--- src/rtl/mult_div_unit.sv ---
// Iterative MIPS-style HI/LO multiply/divide unit: 32-cycle shift-add multiply
// and restoring divide, with MTHI/MTLO write ports.
module mult_div_unit #(
  parameter int unsigned WIDTH = 32
) (
  input  logic             clk,
  input  logic             reset,
  input  logic             start,
  input  logic [1:0]       op,
  input  logic [WIDTH-1:0] src_a,
  input  logic [WIDTH-1:0] src_b,
  input  logic             hi_we,
  input  logic             lo_we,
  output logic [WIDTH-1:0] hi,
  output logic [WIDTH-1:0] lo,
  output logic             busy,
  output logic             done,
  output logic             div_by_zero
);

  localparam int unsigned CW = $clog2(WIDTH);

  typedef enum logic [1:0] {S_IDLE, S_RUN, S_FINISH} state_t;

  state_t           r_state;
  state_t           w_next;
  logic [CW-1:0]    r_cnt;
  logic [WIDTH-1:0] r_acc;
  logic [WIDTH-1:0] r_q;
  logic [WIDTH-1:0] r_b;
  logic             r_is_div;
  logic             r_neg_res;
  logic             r_neg_rem;
  logic             r_dbz;
  logic [WIDTH-1:0] r_hi;
  logic [WIDTH-1:0] r_lo;
  logic             r_busy;
  logic             r_done;
  logic             r_dbz_out;

  logic             w_is_div;
  logic             w_a_neg;
  logic             w_b_neg;
  logic [WIDTH-1:0] w_a_mag;
  logic [WIDTH-1:0] w_b_mag;
  logic             w_b_zero;
  logic             w_accept;
  logic [WIDTH:0]   w_sum;
  logic [WIDTH:0]   w_shift;
  logic [WIDTH-1:0] w_diff;
  logic             w_ge;
  logic [2*WIDTH-1:0] w_prod;
  logic [2*WIDTH-1:0] w_prod_fix;
  logic [WIDTH-1:0] w_quot;
  logic [WIDTH-1:0] w_rem;
  logic [WIDTH-1:0] w_res_hi;
  logic [WIDTH-1:0] w_res_lo;

  // Operand decode: op[0] selects unsigned, op[1] selects divide
  assign w_is_div = op[1];
  assign w_a_neg  = !op[0] && src_a[WIDTH-1];
  assign w_b_neg  = !op[0] && src_b[WIDTH-1];
  assign w_a_mag  = w_a_neg ? -src_a : src_a;
  assign w_b_mag  = w_b_neg ? -src_b : src_b;
  assign w_b_zero = (src_b == '0);
  assign w_accept = start && (r_state != S_RUN);

  // One iteration step for each algorithm
  assign w_sum   = {1'b0, r_acc} + {1'b0, r_b & {WIDTH{r_q[0]}}};
  assign w_shift = {r_acc, r_q[WIDTH-1]};
  assign w_ge    = (w_shift >= {1'b0, r_b});
  assign w_diff  = w_shift[WIDTH-1:0] - r_b;

  // Sign fix-up applied only when the result is written
  assign w_prod     = {r_acc, r_q};
  assign w_prod_fix = r_neg_res ? -w_prod : w_prod;
  assign w_quot     = r_neg_res ? -r_q : r_q;
  assign w_rem      = r_neg_rem ? -r_acc : r_acc;
  assign w_res_hi   = r_is_div ? w_rem  : w_prod_fix[2*WIDTH-1:WIDTH];
  assign w_res_lo   = r_is_div ? w_quot : w_prod_fix[WIDTH-1:0];

  always_ff @(posedge clk) begin
    if (reset) r_state <= S_IDLE;
    else       r_state <= w_next;
  end

  // FINISH also accepts a new start so back-to-back ops lose no cycle
  always_comb begin
    w_next = r_state;
    case (r_state)
      S_IDLE, S_FINISH: begin
        w_next = S_IDLE;
        if (start) w_next = (w_is_div && w_b_zero) ? S_FINISH : S_RUN;
      end
      S_RUN:    if (r_cnt == CW'(WIDTH - 1)) w_next = S_FINISH;
      default:  w_next = S_IDLE;
    endcase
  end

  always_ff @(posedge clk) begin
    if (reset) begin
      r_cnt     <= '0;
      r_acc     <= '0;
      r_q       <= '0;
      r_b       <= '0;
      r_is_div  <= 1'b0;
      r_neg_res <= 1'b0;
      r_neg_rem <= 1'b0;
      r_dbz     <= 1'b0;
    end else if (w_accept) begin
      r_cnt     <= '0;
      r_acc     <= '0;
      r_q       <= w_is_div ? w_a_mag : w_b_mag;
      r_b       <= w_is_div ? w_b_mag : w_a_mag;
      r_is_div  <= w_is_div;
      r_neg_res <= w_a_neg ^ w_b_neg;
      r_neg_rem <= w_a_neg;
      r_dbz     <= w_is_div && w_b_zero;
    end else if (r_state == S_RUN) begin
      r_cnt <= CW'(r_cnt + 1'b1);
      if (r_is_div) begin
        r_acc <= w_ge ? w_diff : w_shift[WIDTH-1:0];
        r_q   <= {r_q[WIDTH-2:0], w_ge};
      end else begin
        r_acc <= w_sum[WIDTH:1];
        r_q   <= {w_sum[0], r_q[WIDTH-1:1]};
      end
    end
  end

  // Architectural registers: a completing result takes priority over MTHI/MTLO
  always_ff @(posedge clk) begin
    if (reset) begin
      r_hi      <= '0;
      r_lo      <= '0;
      r_busy    <= 1'b0;
      r_done    <= 1'b0;
      r_dbz_out <= 1'b0;
    end else begin
      r_busy    <= (w_next == S_RUN);
      r_done    <= (r_state == S_FINISH);
      r_dbz_out <= (r_state == S_FINISH) && r_dbz;
      if (hi_we && !r_busy) r_hi <= src_a;
      if (lo_we && !r_busy) r_lo <= src_a;
      if (r_state == S_FINISH && !r_dbz) begin
        r_hi <= w_res_hi;
        r_lo <= w_res_lo;
      end
    end
  end

  assign hi          = r_hi;
  assign lo          = r_lo;
  assign busy        = r_busy;
  assign done        = r_done;
  assign div_by_zero = r_dbz_out;

endmodule

--- config.mk ---
export PLATFORM = ihp-sg13g2
export DESIGN_NAME = mult_div_unit
export DESIGN_NICKNAME = d
export VERILOG_FILES = /design/src/rtl/mult_div_unit.sv
export SDC_FILE = /design/constraint.sdc
export NUM_CORES = 1
export LEC_CHECK = 0
export BUFFER_PORTS_ARGS = -buffer_cell sg13g2_buf_2
export CORE_AREA = 35 35 352 355
export DETAILED_ROUTE_END_ITERATION = 16
export DIE_AREA = 0 0 387 390
export PLACE_DENSITY = 0.54
export SKIP_LAST_GASP = 1
export SLEW_MARGIN = 20
export SYNTH_ARGS = -nofsm -noshare
export SYNTH_HDL_FRONTEND = slang
export SYNTH_SLANG_ARGS = --single-unit
export TNS_END_PERCENT = 1
--- constraint.sdc ---
create_clock -name clk -period 4.5 [get_ports clk]
set_input_delay 0.45 -clock clk [delete_from_list [all_inputs] [get_ports clk]]
set_output_delay 0.45 -clock clk [all_outputs]
set_load 0.1 [all_outputs]
==> impl_metrics.csv, run 1 <==
group,metric,value,unit
outcome,status,"finished, violations left",
outcome,violations,"fanout limit",
clocking,ctsResizeCount,0,
critical_path,max_stage_delay,0.40,ns
layout,postLayoutCoreUtil,0.338,
floorplan,chipHeight,390,microns
clocking,cts_sinks,173,
power,powerDensity,166,nW/um^2
placement,numPortBuffers,137,
drt,vias,16700,
grt,gr-usage-metal2,0.160,
yosys,seq_area_frac_synth,0.284,
floorplan,taps,0,
critical_path,crit_path_top_delay_cell,"o21ai_1",
grt,grt_pass1_wl,125000,microns
critical_path,cp_num_buf_inv,0,
timing,hold_violations,0,
power,p_leak,4240,nW
drt,drtPass1Iterations,5,
drt,via_per_inst,6.31,
clocking,cts-root-buf,"buf_16",
yosys,yosysWarnings,1,
timing,fmax,0.252,GHz
floorplan,start_util,0.300,
timing,setup_viol,0,
timing,fin_setup_tns,0,ns
clocking,tritoncts.num_buffers,49,
layout,num-fill-cells,6696,
critical_path,path_class,"flop to flop",
critical_path,cp.arrival,4.15,ns
critical_path,crit_fanout,7,
critical_path,reg2regPathDepth,19,
drt,drt_iter0_markers,1005,
grt,grt_busiest_layer,"Metal2",
clocking,postCtsSetupRepairBufs,0,
yosys,avgSynthCellArea,12.5,sq um
clocking,clk_latency,0.30,ns
grt,grt_util_metal4,0.00129,
layout,num_antenna_cells,0,
floorplan,dieWidth,387,microns
grt,use_metal3,0.129,
critical_path,crit_family,"simple AND/OR/NAND/NOR gates",
clocking,cts_buffer_depth,3,
drt,routed_wl,85300,microns
critical_path,worst-path-stages,19,
grt,grt_pass1_vias,16500,
grt,overflow,0,
yosys,yosysMostFrequentCell,"nor2_1",
yosys,ys_top_cells_by_count,"nor2_1 (315), nand2_1 (287), buf_1 (245), o21ai_1 (226), a21oi_1 (219)",
yosys,synth-seq-cells,173,
grt,grt_antenna_before_repair,0,
placement,detailed_place_hpwl,70300,microns
grt,track_usage,0.0721,
timing,report.final.slew_viol_count,0,
drt,antenna_left,0,
run,max_cap_violations,0,
yosys,synth_area_leaders,"dfrbpq_1 (28%), xnor2_1 (9.2%), nor2_1 (7.7%), nand2_1 (7.0%), o21ai_1 (6.9%)",
layout,drive_above_1_share,0.0792,
floorplan,boundaryPins,138,
critical_path,start_kind,"flop",
min_path,holdPathStages,1,
timing,drv_fanout,1,
critical_path,critPathCaptureType,"flop",
yosys,ys.flop_type,"dfrbpq_1",
clocking,cts_tree,"done",
critical_path,critPathRequiredTime,4.68,ns
clocking,hold_buffers,0,
min_path,worstHoldPathType,"flop to flop",
yosys,synth_top_area_share,0.284,
yosys,syn-instance-count,2379,
yosys,syn_area,29800,sq um
timing,tightest_slew,0.581,ns
floorplan,dieArea,151000,sq um
timing,relSlewSlack,0.768,
placement,gp_congestion,0.533,
floorplan,num_rows,83,
timing,rsz0062_at_grt,"false",
power,p_total,5.58,mW
clocking,htreeDepth,5,
timing,skew,0.00676,ns
clocking,clkSlewWorstSetupHoldPaths,0.02,ns
grt,grt_max_degree,17,
floorplan,coreArea,99400,sq um
timing,min_period,3.97,ns
critical_path,path_cells,"or4_1 -> nor4_2 -> nand4_1 -> nor4_2 -> nand2b_2 -> or4_1 -> or4_1 -> nor3_2 -> nand2b_2 -> nor4_2 -> nand2b_2 -> o21ai_1 -> nand3_1 -> nor2_2 -> nand3_1 -> o21ai_1 -> xnor2_1 -> a21oi_1 -> nor2_2",
drt,drc,0,
layout,nNetsFinal,2712,
drt,wl_per_cell,32.2,microns
layout,area_growth,12.9,%
timing,fin_crit_sh,0.883,
power,max-vdd-ir-drop,18900,uV
yosys,synth_cell_types,36,
yosys,yosysTopAreaCell,"dfrbpq_1",
[worst register-to-register path: stages (launching register included)]
cell and delay (ns):
dfrbpq_1 0.24, or4_1 0.28, nor4_2 0.23, nand4_1 0.38
nor4_2 0.26, nand2b_2 0.11, or4_1 0.23, or4_1 0.22
nor3_2 0.11, nand2b_2 0.10, nor4_2 0.14, nand2b_2 0.09
o21ai_1 0.40, nand3_1 0.38, nor2_2 0.15, nand3_1 0.13
o21ai_1 0.14, xnor2_1 0.12, a21oi_1 0.09, nor2_2 0.05
[flip-flops by register name, indices dropped and copies added, names as in the netlist]
signal	cells
r_is_div	1
hi	32
div_by_zero	1
r_q	32
done	1
r_neg_res	1
r_neg_rem	1
r_acc	32
r_b	32
r_cnt	5
r_dbz	1
r_state	2
lo	32
[where the power goes]
part	internal, mW	switching, mW
Clock	1.59	0.650
Combinational	0.372	0.681
Sequential	2.20	0.0800
Total	4.16	1.41
[worst paths after layout]
| kind | startpoint | to | slack (ns) |
|---|---|---|---|
| max | r_q[0] | hi[27] | 0.53 |
| min | r_dbz | div_by_zero | 0.28 |
| max reg2reg | r_q[0] | hi[27] | 0.53 |
| min reg2reg | r_dbz | div_by_zero | 0.28 |
[final cells by class]
type / instances / area, sq um / area share
Multi-Input combinational cell: 1836 / 18500 / 0.550
Timing Repair Buffer: 345 / 2760 / 0.0819
Clock buffer: 49 / 2220 / 0.0661
Inverter: 63 / 347 / 0.0103
Sequential cell: 173 / 8480 / 0.252
Tie cell: 173 / 1260 / 0.0373
Clock inverter: 13 / 70.8 / 0.00210
[cell usage in the layout, fill, tap and decap left out, drive strengths merged]
cell type  instances
o21ai            226
xor2              50
a21oi            219
xnor2            189
nand3             50
or3                5
nand3b            16
or4               10
inv               76
and2              33
nand4             11
nand2            287
a221oi            30
nor2b             32
and4               3
nand2b            53
a22oi             29
nor4              14
dfrbpq           173
and3              11
or2               20
a21o              37
nor2             317
buf              394
mux2             100
tiehi            173
nor3              94
[stage by stage]
| step | hold slack (ns) | area (sq um) | std cells | setup WS, ns |
|---|---|---|---|---|
| floorplan | 0.267 | 31000 | 2551 | 1.40 |
| global placement | 0.281 | 31300 | 2590 | 0.725 |
| detailed placement | 0.284 | 31300 | 2590 | 0.657 |
| CTS | 0.287 | 33600 | 2652 | 0.623 |
| global route | 0.303 | 33600 | 2652 | 0.218 |
| finish | 0.282 | 33600 | 2652 | 0.526 |
[logic make-up (layout without fill, tap and decap cells)]
group	count (synthesis)	count (layout)	share of synthesized area
AND/OR/NAND/NOR	956	956	0.267
XOR/XNOR	239	239	0.116
buffers and inverters	369	470	0.0943
AO/OA/AOI/OAI	541	541	0.176
multiplexers	100	100	0.0609
flip-flops	173	173	0.284
other	1	173	0.000244
[routing by layer]
metal	vias up	wire length [microns]
Metal1	8356	-
Metal2	7809	39600
Metal3	559	42300
Metal4	4	3360
Metal5	-	56
Note: power is estimated with default switching activity, not from simulation.
==> run 2: changes to the inputs <==
--- a/config.mk
+++ b/config.mk
@@ -10,6 +10,7 @@
 export DETAILED_ROUTE_END_ITERATION = 16
 export DIE_AREA = 0 0 387 390
 export PLACE_DENSITY = 0.54
+export RECOVER_POWER = 100
 export SKIP_LAST_GASP = 1
 export SLEW_MARGIN = 20
 export SYNTH_ARGS = -nofsm -noshare
==> impl_metrics.csv, run 2 (synthesis gave the netlist of run 1 again) <==
group,metric,value,unit
grt,grt_antenna_before_repair,0,
critical_path,cp_num_buf_inv,0,
drt,metal4_length,3360,microns
grt,grt_max_degree,17,
clocking,postCtsSetupRepairBufs,0,
timing,fin_setup_tns,0,ns
power,p_total,5.57,mW
placement,detailed_place_hpwl,70300,microns
layout,final_common_cell,"nor2_1",
timing,fmax,0.246,GHz
critical_path,path_class,"flop to flop",
critical_path,crit_path_top_delay_cell,"nand4_1",
power,combPwrFrac,0.187,
timing,min_period,4.06,ns
critical_path,crit_fanout,7,
timing,rsz0062_at_grt,"false",
clocking,cts_tree,"done",
power,clkPwrFrac,0.403,
power,powerDensity,166,nW/um^2
critical_path,critPathRequiredTime,4.68,ns
critical_path,path_cells,"or4_1 -> nor4_1 -> nand4_1 -> nor4_2 -> nand2b_2 -> or4_1 -> or4_1 -> nor3_2 -> nand2b_2 -> nor4_2 -> nand2b_2 -> o21ai_1 -> nand3_1 -> nor2_2 -> nand3_1 -> o21ai_1 -> xnor2_1 -> a21oi_1 -> nor2_2",
drt,metal2_length,39600,microns
critical_path,critPathCaptureType,"flop",
grt,track_usage,0.0721,
floorplan,dieWidth,387,microns
layout,most-common-layout-cells,"nor2_1 (315), nand2_1 (287), buf_1 (276), o21ai_1 (226), a21oi_1 (219)",
grt,grt_pass1_wl,125000,microns
layout,postLayoutCoreUtil,0.337,
power,max-vdd-ir-drop,19000,uV
timing,report.final.slew_viol_count,0,
clocking,cts_sinks,173,
grt,grt_pass1_vias,16500,
floorplan,start_util,0.300,
outcome,status,"finished, violations left",
clocking,cts_buffer_depth,3,
drt,drt_iter0_markers,1033,
drt,antenna_left,0,
min_path,worstHoldPathType,"flop to flop",
critical_path,cp.arrival,4.24,ns
drt,routed_wl,85300,microns
drt,drc,0,
clocking,tritoncts.num_buffers,49,
floorplan,chipHeight,390,microns
clocking,clkSlewWorstSetupHoldPaths,0.02,ns
floorplan,taps,0,
power,p_leak,4240,nW
floorplan,num_rows,83,
power,seq_power_share,0.410,
outcome,violations,"fanout limit",
placement,gp_congestion,0.533,
timing,drv_fanout,1,
placement,numPortBuffers,137,
timing,setup_viol,0,
timing,skew,0.00662,ns
drt,wl_per_cell,32.2,microns
drt,wl_metal3,42200,microns
critical_path,crit_family,"simple AND/OR/NAND/NOR gates",
critical_path,max_stage_delay,0.42,ns
layout,drive_above_1_share,0.0505,
critical_path,start_kind,"flop",
drt,drtPass1Iterations,5,
clocking,htreeDepth,5,
timing,fin_crit_sh,0.903,
clocking,ctsResizeCount,0,
timing,relSlewSlack,0.757,
clocking,hold_buffers,0,
layout,area_growth,12.3,%
clocking,cts-root-buf,"buf_16",
layout,num-fill-cells,6715,
floorplan,boundaryPins,138,
layout,nNetsFinal,2712,
timing,hold_violations,0,
floorplan,dieArea,151000,sq um
grt,overflow,0,
timing,tightest_slew,0.608,ns
drt,via_per_inst,6.32,
power,p_sw,1.41,mW
floorplan,coreArea,99400,sq um
power,p_int,4.15,mW
power,sw_frac_of_total,0.254,
run,max_cap_violations,0,
drt,vias,16700,
layout,num_antenna_cells,0,
clocking,clk_latency,0.30,ns
-- run 2: through the flow --
step | worst slack, ns | instance area (sq um) | cells | hold slack (ns)
after global placement | 0.725 | 31300 | 2590 | 0.281
after detailed placement | 0.657 | 31300 | 2590 | 0.284
after global routing | 0.113 | 33500 | 2652 | 0.303
after CTS | 0.623 | 33600 | 2652 | 0.287
final | 0.437 | 33500 | 2652 | 0.283
after floorplan | 1.40 | 31000 | 2551 | 0.267
-- run 2: final cells by class --
class,count,area (sq um),area share
tie,173,1260,0.0375
sequential,173,8480,0.253
clock buffer,49,2220,0.0664
clock inverter,13,70.8,0.00212
inverter,63,347,0.0104
timing repair buffer,345,2630,0.0786
multi-input combinational,1836,18500,0.552
-- run 2: worst paths after layout --
path / endpoint / startpoint / depth (start not counted) / slack, ns
worst min-delay path: div_by_zero / r_dbz / 1 / 0.28
worst max register to register: hi[27] / r_q[0] / 19 / 0.44
worst min register to register: div_by_zero / r_dbz / 1 / 0.28
worst max-delay path: hi[27] / r_q[0] / 19 / 0.44
-- run 2: power by group through the flow --
stage / Sequential (mW) / Clock (mW) / Combinational, mW
floorplan: 2.35 / 0 / 0.722
global placement: 2.30 / 0 / 1.04
detailed placement: 2.30 / 0 / 1.04
CTS: 2.28 / 2.26 / 1.05
global route: 2.29 / 2.33 / 1.14
finish: 2.28 / 2.25 / 1.04
-- run 2: per-layer routing --
layer | track usage | share of wire | up-vias
Metal3 | 0.129 | 0.49 | 553
Metal1 | - | - | 8353
Metal4 | 0.00129 | 0.039 | 14
Metal5 | 0 | 0.0015 | -
Metal2 | 0.160 | 0.46 | 7829
==> run 3: changes to the inputs <==
--- a/config.mk
+++ b/config.mk
@@ -11,6 +11,7 @@
 export DIE_AREA = 0 0 387 390
 export PLACE_DENSITY = 0.54
 export RECOVER_POWER = 100
+export REMOVE_ABC_BUFFERS = 1
 export SKIP_LAST_GASP = 1
 export SLEW_MARGIN = 20
 export SYNTH_ARGS = -nofsm -noshare
==> impl_metrics.csv, run 3 (synthesis gave the netlist of run 1 again) <==
group,metric,value,unit
power,p_sw,1.37,mW
timing,skew,0.00556,ns
placement,numPortBuffers,137,
drt,drtPass1Iterations,5,
power,p_int,4.15,mW
power,seq_power_share,0.412,
power,combPwrFrac,0.184,
drt,wl_per_cell,30.0,microns
layout,drive_above_1_share,0.0482,
timing,relSlewSlack,0.740,
min_path,min_to,"r_acc[3]",
critical_path,r2r-start,"r_q[0]",
power,p_total,5.53,mW
floorplan,num_rows,83,
clocking,postCtsSetupRepairBufs,0,
drt,wl_metal3,37300,microns
floorplan,taps,0,
drt,drc,0,
power,clkPwrFrac,0.403,
critical_path,critPathRequiredTime,4.66,ns
drt,vias,16400,
drt,routed_wl,79600,microns
placement,detailed_place_hpwl,65900,microns
critical_path,crit_path_top_delay_cell,"nor4_1",
placement,dp_cells,2595,
clocking,tritoncts.num_buffers,49,
clocking,cts-root-buf,"buf_16",
critical_path,ff2ff_setup_slack,0.55,ns
layout,area_growth,12.3,%
min_path,worstHoldPathType,"flop to flop",
critical_path,reg2regPathDepth,17,
layout,num-fill-cells,6746,
floorplan,chipHeight,390,microns
clocking,clkSlewWorstSetupHoldPaths,0.02,ns
timing,fin_setup_tns,0,ns
placement,gp_congestion,0.497,
layout,final_cells,2657,
timing,min_period,3.95,ns
critical_path,r2r-end,"hi[22]",
min_path,holdPathStages,2,
timing,setup_viol,0,
drt,antenna_left,0,
power,powerDensity,165,nW/um^2
clocking,clk_latency,0.30,ns
floorplan,coreArea,99400,sq um
timing,fmax,0.253,GHz
grt,grt_max_degree,17,
critical_path,path_cells,"or4_1 -> nor4_1 -> nand4_1 -> nor4_2 -> nand2b_2 -> or4_1 -> or4_1 -> nor3_2 -> nand2b_2 -> nor4_2 -> nand2b_2 -> o21ai_1 -> buf_1 -> o21ai_1 -> a21oi_1 -> xnor2_1 -> a221oi_1",
critical_path,start_kind,"flop",
layout,num_antenna_cells,0,
drt,drt_iter0_markers,950,
floorplan,dieWidth,387,microns
power,max-vdd-ir-drop,3900,uV
critical_path,max_stage_delay,0.38,ns
clocking,hold_buffers,0,
critical_path,crit_fanout,8,
run,max_cap_violations,0,
layout,design_area,33500,sq um
layout,final_common_cell,"nor2_1",
timing,fin_crit_sh,0.878,
timing,rsz0062_at_grt,"false",
layout,most-common-layout-cells,"nor2_1 (316), nand2_1 (287), buf_1 (284), o21ai_1 (226), a21oi_1 (219)",
timing,report.final.slew_viol_count,0,
grt,grt_pass1_vias,16400,
clocking,cts_sinks,173,
critical_path,path_class,"flop to flop",
min_path,min_from,"r_acc[3]",
layout,nNetsFinal,2717,
drt,maxUsedRoutingLayer,"Metal4",
grt,grt_antenna_before_repair,0,
grt,track_usage,0.0675,
grt,overflow,0,
critical_path,cp.arrival,4.11,ns
timing,whs,0.290,ns
power,sw_frac_of_total,0.248,
power,p_leak,4230,nW
timing,hold_violations,0,
critical_path,critPathCaptureType,"flop",
grt,grt_pass1_wl,119000,microns
clocking,cts_buffer_depth,3,
outcome,status,"finished, violations left",
placement,dpl_cell_area,31400,sq um
outcome,violations,"fanout limit",
floorplan,boundaryPins,138,
drt,metal4_length,3030,microns
clocking,htreeDepth,5,
floorplan,dieArea,151000,sq um
drt,metal2_length,39300,microns
timing,tightest_slew,0.652,ns
drt,via_per_inst,6.17,
timing,drv_fanout,1,
clocking,ctsResizeCount,0,
clocking,cts_tree,"done",
floorplan,start_util,0.300,
==> run 3: cell types whose count changed in the layout (fill, tap and decap cells not counted) <==
cell,previous run,this run
buf_1,276,284
buf_2,69,66
nor3_1,89,91
nor3_2,5,3
nor2_1,315,316
nor2_2,2,1
==> run 3: power groups by stage <==
| stage | registers (mW) | logic (mW) | clock network, mW |
|---|---|---|---|
| 3_5_place_dp | 2.29 | 1.02 | 0 |
| 3_3_place_gp | 2.29 | 1.02 | 0 |
| 5_1_grt | 2.29 | 1.12 | 2.32 |
| 6_report | 2.28 | 1.02 | 2.23 |
| 2_1_floorplan | 2.41 | 0.580 | 0 |
| 4_1_cts | 2.28 | 1.03 | 2.25 |
==> run 3: final cells by class <==
| class | count | area [sq um] | share of cell area |
|---|---|---|---|
| Inverter | 63 | 347 | 0.0104 |
| Timing Repair Buffer | 350 | 2660 | 0.0795 |
| Clock inverter | 13 | 70.8 | 0.00211 |
| Clock buffer | 49 | 2220 | 0.0664 |
| Tie cell | 173 | 1260 | 0.0375 |
| Sequential cell | 173 | 8480 | 0.253 |
| Multi-Input combinational cell | 1836 | 18400 | 0.551 |
==> run 3: worst max-delay path, delay by kind of cell (launching register included) <==
family,cells,cell delay (ns)
simple gates,11,2.31
compound gates,4,0.89
xor+xnor,1,0.10
buf+inv,1,0.26
flops,1,0.23
==> run 3: per-stage QoR <==
stage	utilization	worst slack [ns]
floorplan	-	0.634
global placement	0.316	0.727
detailed placement	0.316	0.708
CTS	0.339	0.749
global route	0.337	0.240
finish	0.337	0.551
==> run 3: worst max path at each step <==
stage                         end     start  slack (ns)
final                      hi[22]    r_q[0]        0.55
after floorplan            hi[27]    r_q[0]        0.63
after global routing      r_q[31]  src_b[0]        0.24
after detailed placement  r_q[31]  src_b[1]        0.71
after global placement    r_q[31]  src_b[0]        0.73
after CTS                  hi[22]    r_q[0]        0.75
==> run 3: metal layers <==
metal,global-route usage,vias to the layer above
Metal5,0,-
Metal4,0.00206,0
Metal3,0.115,397
Metal2,0.157,7641
Metal1,-,8350
